[config.mk]
export PLATFORM = ihp-sg13g2
export DESIGN_NAME = systolic_feed_ctrl
export DESIGN_NICKNAME = d
export VERILOG_FILES = /design/src/rtl/systolic_feed_ctrl.sv
export SDC_FILE = /design/constraint.sdc
export NUM_CORES = 1
export LEC_CHECK = 0
export BUFFER_PORTS_ARGS = -buffer_cell sg13g2_buf_1
export CORE_AREA = 35 35 98 101
export CTS_CLUSTER_SIZE = 6
export DETAILED_ROUTE_END_ITERATION = 6
export DIE_AREA = 0 0 133 136
export PLACE_DENSITY = 0.49
export SETUP_SLACK_MARGIN = 0.15
export SYNTH_ARGS = -nofsm -noshare
export SYNTH_HDL_FRONTEND = slang
export SYNTH_SLANG_ARGS = --single-unit
[constraint.sdc]
create_clock -name clk -period 1.3 [get_ports clk]
set_input_delay 0.26 -clock clk [delete_from_list [all_inputs] [get_ports clk]]
set_output_delay 0.26 -clock clk [all_outputs]
set_load 0.02 [all_outputs]
[src/rtl/systolic_feed_ctrl.sv]
// Sequencer for one BLOCK_SIZE x BLOCK_SIZE systolic matrix-multiply pass: clear, skewed operand feed, drain, result handshake.
// Optional pass/stall performance counters are enabled by defining SYSTOLIC_PERF_CNT_EN.
module systolic_feed_ctrl #(
  parameter int BLOCK_SIZE = 3,
  localparam int CNT_WIDTH = $clog2(2 * BLOCK_SIZE)
) (
  input  logic                  clk,
  input  logic                  reset,
  input  logic                  start,
  output logic                  in_ready,
  output logic                  busy,
  output logic                  pe_clear,
  output logic [BLOCK_SIZE-1:0] load_a,
  output logic [BLOCK_SIZE-1:0] load_b,
  output logic [BLOCK_SIZE-1:0] lane_valid,
  output logic                  result_valid,
`ifdef SYSTOLIC_PERF_CNT_EN
  output logic [15:0]           perf_passes,
  output logic [15:0]           perf_stall,
`endif
  input  logic                  result_ack
);

  typedef enum logic [2:0] {
    S_IDLE,
    S_CLEAR,
    S_FEED,
    S_DRAIN,
    S_DONE
  } state_t;

  localparam logic [CNT_WIDTH-1:0] FEED_LAST  = CNT_WIDTH'(2 * BLOCK_SIZE - 2);
  localparam logic [CNT_WIDTH-1:0] DRAIN_LAST = CNT_WIDTH'((BLOCK_SIZE > 1) ? BLOCK_SIZE - 2 : 0);

  state_t                state;
  state_t                state_nxt;
  logic [CNT_WIDTH-1:0]  cnt;
  logic [CNT_WIDTH-1:0]  cnt_nxt;
  int                    cnt_int;

  always_ff @(posedge clk) begin
    if (reset) begin
      state <= S_IDLE;
      cnt   <= '0;
    end else begin
      state <= state_nxt;
      cnt   <= cnt_nxt;
    end
  end

  // cnt restarts from zero on every state entry and only advances in FEED/DRAIN.
  always_comb begin
    state_nxt = state;
    cnt_nxt   = '0;
    case (state)
      S_IDLE: begin
        if (start) state_nxt = S_CLEAR;
      end
      S_CLEAR: begin
        state_nxt = S_FEED;
      end
      S_FEED: begin
        if (cnt == FEED_LAST) begin
          state_nxt = (BLOCK_SIZE == 1) ? S_DONE : S_DRAIN;
        end else begin
          cnt_nxt = cnt + CNT_WIDTH'(1);
        end
      end
      S_DRAIN: begin
        if (cnt == DRAIN_LAST) begin
          state_nxt = S_DONE;
        end else begin
          cnt_nxt = cnt + CNT_WIDTH'(1);
        end
      end
      S_DONE: begin
        if (result_ack) state_nxt = S_IDLE;
      end
      default: state_nxt = S_IDLE;
    endcase
  end

  assign cnt_int = int'(cnt);

  // Lane i is strobed at cnt==i and stays valid for BLOCK_SIZE cycles, giving the diagonal skew.
  always_comb begin
    in_ready     = (state == S_IDLE);
    busy         = (state != S_IDLE);
    pe_clear     = (state == S_CLEAR);
    result_valid = (state == S_DONE);
    load_a       = '0;
    lane_valid   = '0;
    if (state == S_FEED) begin
      for (int i = 0; i < BLOCK_SIZE; i++) begin
        load_a[i]     = (cnt_int == i);
        lane_valid[i] = (cnt_int >= i) && (cnt_int <= i + BLOCK_SIZE - 1);
      end
    end
  end

  assign load_b = load_a;

`ifdef SYSTOLIC_PERF_CNT_EN
  function automatic logic [15:0] sat_inc(input logic [15:0] v);
    return (v == 16'hFFFF) ? v : v + 16'd1;
  endfunction

  always_ff @(posedge clk) begin
    if (reset) begin
      perf_passes <= '0;
      perf_stall  <= '0;
    end else if (state == S_DONE) begin
      if (result_ack) perf_passes <= sat_inc(perf_passes);
      else            perf_stall  <= sat_inc(perf_stall);
    end
  end
`endif

endmodule

# == After elaboration in Yosys (flattened, before gate mapping) ==
# Index checks and enable logic that the tools add are counted.
# word_totals
regBits,6
input_bits,4
output_inout_bits,13
word_cells,38
# op_classes
add_sub_neg,1
magnitude_cmp,6
eq_ne,12
n_mux,10
reduce_logical,7
# ops
cell,n
32-bit zero test,1
3-bit two-way mux,8
3-bit case mux with 5 select lines,1
3-bit by 2-bit equality test with 1-bit output (second input constant),3
3-bit equality test (second input constant),3
3-bit by 1-bit equality test with 1-bit output (second input constant),2
3-bit by 1-bit >= comparator with 1-bit output (second input constant),2
3-bit by 2-bit <= comparator with 1-bit output (second input constant),2
2-bit inequality test (second input constant),3
3-bit case mux with 2 select lines,1
4-bit AND reduction,1
3-bit by 1-bit adder with 3-bit output (second input constant),1
3-bit by 2-bit >= comparator with 1-bit output (second input constant),1
3-bit <= comparator (second input constant),1
1-bit logical AND,3
3-bit zero test,1
3-bit nonzero test,1
2-bit by 1-bit inequality test with 1-bit output (second input constant),1

# == Depth between registers and ports, before layout ==
# Gate-level depths: netlist (run 1).
# depth
depth_word,3
depth_mapped,4

# == Least setup slack after synthesis (run 1) ==
# OpenSTA, ideal clock, no wires.
# synth_timing
kind,register to output
start,register state[1]
end,output load_b[2]
t_arrival_ps,837
t_required_ps,1040
slack_ps,203
path_stages_with_launch,5
cell_sequence,dfrbpq_1 -> nand2b_1 -> or3_1 -> nor2_1 -> buf_1
# synth_between
elab_chain_cells,2
# synth_rtl
element,line,text
"start, declared",35,state_t state;
"start signal, assigned",46,state <= state_nxt;
3-bit by 2-bit equality test with 1-bit output,93,if (state == S_FEED) begin
3-bit two-way mux,93,
"end, declared",14,"output logic [BLOCK_SIZE-1:0] load_b,"
# Every way passes these cells.

# == Final worst setup path (run 1) ==
# layout_timing
start,register state[1]
end,output load_a[2]
# layout_between
elab_chain_cells,2
# layout_rtl
element,line,text
3-bit by 2-bit equality test with 1-bit output,93,
3-bit two-way mux,93,
"end, declared",13,"output logic [BLOCK_SIZE-1:0] load_a,"
# Every way passes these cells.

==> run summary, run 1 <==
Antenna Cells: 0
Slew HR: 0.941
Pleak: 175 nW
hold-critical path depth: 2
CTS tree: built
worst path required time: 1040 ps
CTS buffer count: 3
Critical Path Max Stage Delay: 220 ps
startpoint types: register
Setup CP Type: reg -> out
GRT Total Usage: 0.0145
remaining antenna violation count after routing: 0
Post-Route Setup TNS: 0 ps
yosys synthesis warning count: 1
Tapcells: 0
Via Count: 419
clock transition at the registers of the reported paths: 40 ps
Routed WL per cell: 22.2 um
mean post-synth cell area: 13.4 um^2
GRT Residual Overflow: 0
share of layout cells above drive strength 1: 0.250
CP max stage cell: or3_2
period utilization: 0.864
status: finished, final reports clean
wirelength, routed: 1870 um
FF+latch count, synth: 6
max_cap viols: 0
# rows: 16
post-synthesis sequential area ratio: 0.384
critical path's top delay family: simple AND/OR/NAND/NOR gates
Metal4 usage: 0
Final setup viols: 0
vias per cell: 4.99
area leader, netlist: dfrbpq_1
Port-buffer cells: 16
initial antenna violation count: 0
Area contributors post-synth: dfrbpq_1, nor2b_1, nor3_1
Top FF cell, synth: dfrbpq_1
Max Freq: 891 MHz
Design Area, Final: 1010 um^2
FF-to-FF path depth: 4
clock buffer depth: 2
Mapped Area: 766 um^2
first-pass GRT wire length: 2740 um
grt Metal3 use: 0.0266
Unique masters post-synth: 21
Clock Skews: 3.07 ps
post-detail-place hpwl: 1580 um
top post-synthesis cells by count: nor2b_1, dfrbpq_1, nor3_1, a21oi_1, nor2_1
starting density of the core: 0.201
worst min path class: in -> reg
critical path depth: 4
die area: 18100 um^2
Clock Latency Late Sink: 140 ps
Core Area: 3800 um^2
Final Hold Violating Endpoints: 0
CP max FO: 5
drt initial violations: 25
Final min period: 1120 ps
RSZ-0062 raised after global routing: true
max-fanout violation count: 0
cell chain of the critical path: nand2b_1, or3_2, nor2_2, buf_8
CP Buf/Inv Count: 1
Final Max Slew Viols: 0
net count reported at finish: 90
DRC violation count after routing: 0
Layout Area Growth over Synthesis: 32.0%
most used routing layer in global routing: Metal2
number of global-route vias before repair: 425
worst vdd ir: 2.48 mV
GRT Metal2 Usage: 0.0319
Arrival @ worst endpoint: 860 ps
number of I/O pins: 17
largest net degree at the start of global routing: 8
gpl congestion: 0.510
CTS Root Cell: buf_2
Filler cells: 291
most common cell in the netlist: nor2b_1
worst-margin pin slew: 147 ps
CP endpoint kind: primary output
number of iterations in the first detailed-routing pass: 4
die height: 136 um
maximum level of the CTS H-tree: 1
dpl cell area: 887 um^2
Die Wd: 133 um
Mapped Cells: 57
Yosys top cell area share: 0.384
CTS Sinks: 6
PwrDens: 413 nW/um^2
==> layout make-up <==
cell class,count,area (um^2),area share
Multi-Input combinational cell,42,406,0.402
Sequential cell,6,298,0.294
Timing Repair Buffer,24,220,0.217
Tie cell,6,43.5,0.0431
Clock buffer,3,27.2,0.0269
Inverter,3,16.3,0.0162
==> per-layer routing <==
layer | share of wire | wire length (um)
Metal3 | 0.47 | 874
Metal2 | 0.53 | 989
Metal5 | 0 | 0
Metal4 | 0.0016 | 3
==> report_power, final <==
part / switching (mW) / internal (mW)
Sequential: 0.00558 / 0.258
Combinational: 0.0402 / 0.0268
Clock: 0.0410 / 0.0453
Total: 0.0868 / 0.330
==> final timing paths <==
kind             from        end  slack (ps)
max          state[1]  load_a[2]         180
max reg2reg    cnt[1]   state[2]         460
min reg2reg    cnt[2]     cnt[1]         410
min             reset   state[2]         260
==> registers in the layout, summed over array words and instances (netlist names) <==
name,flops
state,3
cnt,3
==> cells by family after synthesis <==
logic type             count (synthesis)  share of synthesized area
DFF                                    6                      0.384
other                                  1                    0.00948
AOI/OAI and AO/OA                     10                      0.128
and+or+nand+nor                       32                      0.379
buffers and inverters                  8                     0.0995
==> cell usage in the layout (no fill, tap or decap) <==
cell type	count
nand2_1	2
buf_1	15
or2_1	2
nand2b_1	2
buf_2	10
nor2b_2	2
dfrbpq_1	4
or3_1	1
dfrbpq_2	2
inv_1	3
nand3b_1	1
o21ai_1	3
buf_8	2
and2_1	2
tiehi	6
a21oi_1	4
nor3_1	6
nor2_1	4
nor2b_1	6
a22oi_1	1
or2_2	1
a21oi_2	2
nand3_1	1
nor2_2	1
or3_2	1
==> repair_timing <==
item	4_1_cts	5_1_grt
setup buffers	2	2
resized for setup	8	10
pin swaps	1	2
setup endpoints to repair	8	8
hold buffers	0	0
==> metrics by stage <==
step	setup slack [ps]	util	instances	hold WS (ps)	total power, mW
global placement	259	0.233	77	346	0.325
global route	118	0.266	84	271	0.434
detailed placement	234	0.233	77	350	0.326
CTS	151	0.248	82	256	0.417
floorplan	203	-	62	310	0.307
finish	177	0.266	84	261	0.417
Power figures use the tool's default switching activity.
==> run 2, diff against run 1 <==
CELL_PAD_IN_SITES_DETAIL_PLACEMENT = 1   (was not set)
CELL_PAD_IN_SITES_GLOBAL_PLACEMENT = 2   (was not set)
GPL_TIMING_DRIVEN = 0   (was not set)
PLACE_DENSITY = 0.68   (was 0.49)
==> run 2 against run 1 <==
Clock skew decreased by 2.4 ps. First-iteration DRC count down 36%. Combinational power is 38% higher. Flip-flop and latch count is the same. Critical path type unchanged. Die area unchanged. Sequential power down 2%. Register-to-register slack worse by 200 ps. Sequential share of layout area is 4.1 points lower. Worst setup slack worse by 54 ps. Design area is 16% higher. Largest power group unchanged. Core utilization up 4.3 points.
==> run summary, run 2 (synthesis gave the netlist of run 1 again) <==
status: finished, final reports clean (unchanged)
worst path required time: 1040 ps (about the same)
Layout Area Growth over Synthesis: 53.3% (was 32.0%)
Max Freq: 850 MHz (was 891 MHz)
Final Max Slew Viols: 0 (unchanged)
Tapcells: 0 (unchanged)
max-fanout violation count: 0 (unchanged)
worst vdd ir: 1.85 mV (was 2.48 mV)
Final setup viols: 0 (unchanged)
largest registers: cnt: 3 flops, state: 3 flops (unchanged)
worst min path class: in -> reg (unchanged)
share of layout cells above drive strength 1: 0.313 (was 0.250)
first-pass GRT wire length: 3270 um (was 2740 um)
max_cap viols: 0 (unchanged)
FF-to-FF path depth: 9 (was 4)
Core Area: 3800 um^2 (unchanged)
GRT Total Usage: 0.0170 (was 0.0145)
largest net degree at the start of global routing: 9 (was 8)
critical path's top delay family: buffers and inverters (was simple AND/OR/NAND/NOR gates)
most common cell after layout, fill and taps aside: buf_1 (unchanged)
startpoint types: register (unchanged)
CTS buffer count: 3 (unchanged)
hold-critical path depth: 2 (unchanged)
Post-Route Setup TNS: 0 ps (unchanged)
Design Area, Final: 1170 um^2 (was 1010 um^2)
number of global-route vias before repair: 491 (was 425)
DRC violation count after routing: 0 (unchanged)
critical path depth: 6 (was 4)
Final Hold Violating Endpoints: 0 (unchanged)
starting density of the core: 0.201 (unchanged)
Final min period: 1180 ps (was 1120 ps)
CP max stage cell: or3_1 (was or3_2)
maximum level of the CTS H-tree: 1 (unchanged)
Antenna Cells: 0 (unchanged)
clock buffer depth: 2 (unchanged)
wirelength, routed: 2190 um (was 1870 um)
CTS Sinks: 6 (unchanged)
dpl cell area: 947 um^2 (was 887 um^2)
Clock Skews: 0.714 ps (was 3.07 ps)
Die Wd: 133 um (unchanged)
Arrival @ worst endpoint: 920 ps (was 860 ps)
fin util: 0.309 (was 0.266)
gpl congestion: 0.490 (was 0.510)
CP most frequent cell: buf_8
cell chain of the critical path: buf_4, buf_8, or3_1, nor2b_1, buf_1, buf_8 (was nand2b_1, or3_2, nor2_2, buf_8)
CTS tree: built (unchanged)
die height: 136 um (unchanged)
remaining antenna violation count after routing: 0 (unchanged)
clock transition at the registers of the reported paths: 40 ps (about the same)
CTS Root Cell: buf_2 (unchanged)
Routed WL per cell: 22.9 um (was 22.2 um)
drt initial violations: 16 (was 25)
Port-buffer cells: 16 (unchanged)
worst-margin pin slew: 174 ps (was 147 ps)
CP endpoint kind: primary output (unchanged)
Slew HR: 0.931 (was 0.941)
period utilization: 0.905 (was 0.864)
post-detail-place hpwl: 1660 um (was 1580 um)
net count reported at finish: 102 (was 90)
Critical Path Max Stage Delay: 180 ps (was 220 ps)
number of I/O pins: 17 (unchanged)
commonest cells after routing, fill and taps aside: buf_1, buf_2, nor2b_1, tiehi (was buf_1, buf_2, nor3_1, nor2b_1, tiehi)
RSZ-0062 raised after global routing: true (unchanged)
initial antenna violation count: 0 (unchanged)
Setup CP Type: reg -> out (unchanged)
# rows: 16 (unchanged)
GRT Residual Overflow: 0 (unchanged)
number of iterations in the first detailed-routing pass: 4 (unchanged)
Via Count: 462 (was 419)
PwrDens: 374 nW/um^2 (was 413 nW/um^2)
CP max FO: 6 (was 5)
Pleak: 161 nW (was 175 nW)
vias per cell: 4.81 (was 4.99)
CP Buf/Inv Count: 4 (was 1)
Clock Latency Late Sink: 140 ps (about the same)
die area: 18100 um^2 (unchanged)
## run 2: area by class of cell
cell class / instances / area (um^2)
plain buffers: 5 / 63.5
multi-input cells: 42 / 410
clock buffers: 3 / 27.2
inverters: 3 / 18.1
repair buffers: 31 / 314
flip-flops and latches: 6 / 298
tie cells: 6 / 43.5
fillers: 299 / 2630
## run 2: path summary, 6_finish.rpt
| kind | to | from | slack (ps) |
|---|---|---|---|
| hold reg to reg | cnt[0] | cnt[0] | 320 |
| hold / removal | state[2] | reset | 270 |
| setup / recovery | load_b[1] | state[0] | 120 |
| setup reg to reg | state[2] | state[2] | 260 |
## run 2: metal layers
metal,vias up,routed length [um],GRT usage
Metal5,-,0,0
Metal4,0,30,0
Metal3,5,980,0.0301
Metal2,195,1180,0.0390
Metal1,262,-,-
## run 2: per-stage QoR
step	setup slack, ps	power, mW	hold WS [ps]	std cells
floorplan	203	0.307	310	62
global placement	165	0.329	351	78
detailed placement	127	0.331	313	82
CTS	106	0.438	260	93
global route	40.4	0.459	261	96
finish	123	0.439	265	96
## run 2: power breakdown
part           internal (mW)  switching, mW  total (mW)
Sequential             0.258        0.00194       0.260
Combinational         0.0430         0.0496      0.0927
Clock                 0.0453         0.0407      0.0861
Total                  0.347         0.0923       0.439
## run 2: what timing repair did
item	4_1_cts	5_1_grt
setup buffers	8	3
setup endpoints to repair	11	11
pin swaps	2	2
hold buffers	0	0
gates resized for setup	21	8
gates cloned	0	0
==> run 3, diff against run 2 <==
CORE_AREA = 18 18 81 84   (was 35 35 98 101)
DIE_AREA = 0 0 99 102   (was 0 0 133 136)
==> run 3 against run 2 <==
Worst setup slack worse by 19 ps. Flip-flop and latch count unchanged. Design area up 4.3%. Fmax down 1.6%. Largest power group unchanged.
==> run summary, run 3 (synthesis gave the netlist of run 1 again) <==
number of iterations in the first detailed-routing pass: 2 (was 4)
WHS: 267 ps (was 265 ps)
commonest cells after routing, fill and taps aside: buf_1, buf_2, buf_8, nor2b_1, tiehi (was buf_1, buf_2, nor2b_1, tiehi)
Antenna Cells: 0 (unchanged)
Metal4 Wirelength: 5 um (was 30 um)
first-pass GRT wire length: 3130 um (was 3270 um)
status: finished, final reports clean (unchanged)
sw frac: 0.220 (was 0.210)
Clock Latency Late Sink: 150 ps (was 140 ps)
CP max stage cell: or3_2 (was or3_1)
die height: 102 um (was 136 um)
worst path required time: 1040 ps (about the same)
worst-margin pin slew: 160 ps (was 174 ps)
clock transition at the registers of the reported paths: 40 ps (about the same)
max_cap viols: 0 (unchanged)
CTS Root Cell: buf_2 (unchanged)
initial antenna violation count: 0 (unchanged)
Filler cells: 312 (was 299)
sequential fraction of design power: 0.580 (was 0.593)
largest registers: cnt: 3 flops, state: 3 flops (unchanged)
most common cell after layout, fill and taps aside: buf_1 (unchanged)
Slew HR: 0.936 (was 0.931)
NetSw: 0.0988 mW (was 0.0923 mW)
Final Hold Violating Endpoints: 0 (unchanged)
startpoint types: register (unchanged)
clock network power share: 0.199 (was 0.196)
Via Count: 485 (was 462)
Clock Skews: 1.27 ps (was 0.714 ps)
Tapcells: 0 (unchanged)
Max Freq: 836 MHz (was 850 MHz)
Final Max Slew Viols: 0 (unchanged)
Critical Path Max Stage Delay: 220 ps (was 180 ps)
vias per cell: 5.11 (was 4.81)
Power Total: 0.449 mW (was 0.439 mW)
HP Start: reset (unchanged)
area used by multi-input combinational logic: 435 um^2 (was 410 um^2)
CTS buffer count: 3 (unchanged)
largest net degree at the start of global routing: 9 (unchanged)
reg2reg start: state[2] (unchanged)
Combinational Power Share: 0.221 (was 0.211)
RSZ-0062 raised after global routing: true (unchanged)
number of I/O pins: 17 (unchanged)
die area: 10100 um^2 (was 18100 um^2)
gpl congestion: 0.447 (was 0.490)
DRC violation count after routing: 0 (unchanged)
period utilization: 0.920 (was 0.905)
net count reported at finish: 101 (was 102)
Routed WL per cell: 21.9 um (was 22.9 um)
top sig layer: Metal4 (unchanged)
GRT Total Usage: 0.0288 (was 0.0170)
Pleak: 172 nW (was 161 nW)
Internal Power: 0.350 mW (was 0.347 mW)
drt initial violations: 28 (was 16)
maximum level of the CTS H-tree: 1 (unchanged)
GRT Residual Overflow: 0 (unchanged)
worst min path class: in -> reg (unchanged)
share of layout cells above drive strength 1: 0.400 (was 0.313)
worst vdd ir: 1.79 mV (was 1.85 mV)
Final setup viols: 0 (unchanged)
# rows: 17 (was 16)
CP endpoint kind: primary output (unchanged)
cell chain of the critical path: buf_4, buf_8, or3_2, buf_1, a21oi_2, buf_2 (was buf_4, buf_8, or3_1, nor2b_1, buf_1, buf_8)
max-fanout violation count: 0 (unchanged)
Core Area: 4010 um^2 (was 3800 um^2)
number of global-route vias before repair: 503 (was 491)
Setup CP Type: reg -> out (unchanged)
Post-Route Setup TNS: 0 ps (unchanged)
Final min period: 1200 ps (was 1180 ps)
CTS tree: built (unchanged)
Port-buffer cells: 16 (unchanged)
Die Wd: 99 um (was 133 um)
Metal3 wire length: 764 um (was 980 um)
post-detail-place hpwl: 1500 um (was 1660 um)
Arrival @ worst endpoint: 940 ps (was 920 ps)
crit path launch: state[0] (unchanged)
CTS Sinks: 6 (unchanged)
starting density of the core: 0.191 (was 0.201)
clock buffer depth: 2 (unchanged)
remaining antenna violation count after routing: 0 (unchanged)
Layout Area Growth over Synthesis: 60.0% (was 53.3%)
Metal2 wire length: 1310 um (was 1180 um)
Storage cell area: 298 um^2 (unchanged)
wirelength, routed: 2080 um (was 2190 um)
PwrDens: 366 nW/um^2 (was 374 nW/um^2)
CP max FO: 5 (was 6)
-- run 3: cell types whose count changed in the layout (fill, tap and decap cells not counted), moves of 2 or more --
| cell | delta |
|---|---|
| nor2b_1 | -2 |
| buf_1 | -3 |
| nor2b_2 | +2 |
| buf_8 | +2 |
-- run 3: worst max-delay path: cells and delay by family, from the launching register on --
| kind | cells | cell delay [ps] |
|---|---|---|
| buffers and inverters | 4 | 350 |
| AND/OR/NAND/NOR | 1 | 220 |
| flip-flops | 1 | 170 |
| AO/OA/AOI/OAI | 1 | 50 |
-- run 3: cell type report --
class,count,area share
Inverter,3,0.0148
Tie cell,6,0.0356
Timing Repair Buffer,30,0.276
Multi-Input combinational cell,42,0.356
Clock buffer,3,0.0222
Buffer,5,0.0533
Sequential cell,6,0.243
-- run 3: metal layers --
metal,vias to the layer above,GRT usage
Metal5,-,0
Metal4,0,0
Metal3,2,0.0360
Metal2,224,0.0842
Metal1,259,-
-- run 3: what timing repair did --
item | in CTS | in global routing
resized for setup | 21 | 19
hold buffers | 0 | 0
setup endpoints to repair | 11 | 13
setup buffers | 8 | 2
pin swaps | 1 | 4
-- run 3: final timing paths --
kind,end,slack (ps),depth (start not counted)
hold reg to reg,state[0],370,3
hold / removal,state[2],270,2
setup / recovery,lane_valid[0],100,6
setup reg to reg,state[2],370,7
-- run 3: power groups by stage --
stage / Combinational [mW] / Sequential, mW / Clock (mW)
final: 0.0992 / 0.260 / 0.0892
after global routing: 0.107 / 0.260 / 0.101
after CTS: 0.0849 / 0.260 / 0.0894
after detailed placement: 0.0661 / 0.264 / 0
after global placement: 0.0617 / 0.266 / 0
after floorplan: 0.0433 / 0.264 / 0
-- run 3: stage by stage --
stage / utilization / cells / instance area (um^2) / worst slack [ps]
6_report: 0.305 / 95 / 1220 / 104
5_1_grt: 0.305 / 95 / 1220 / 44.5
4_1_cts: 0.276 / 93 / 1110 / 106
3_5_place_dp: 0.236 / 82 / 947 / 126
3_3_place_gp: 0.229 / 78 / 918 / 168
2_1_floorplan: - / 62 / 802 / 203
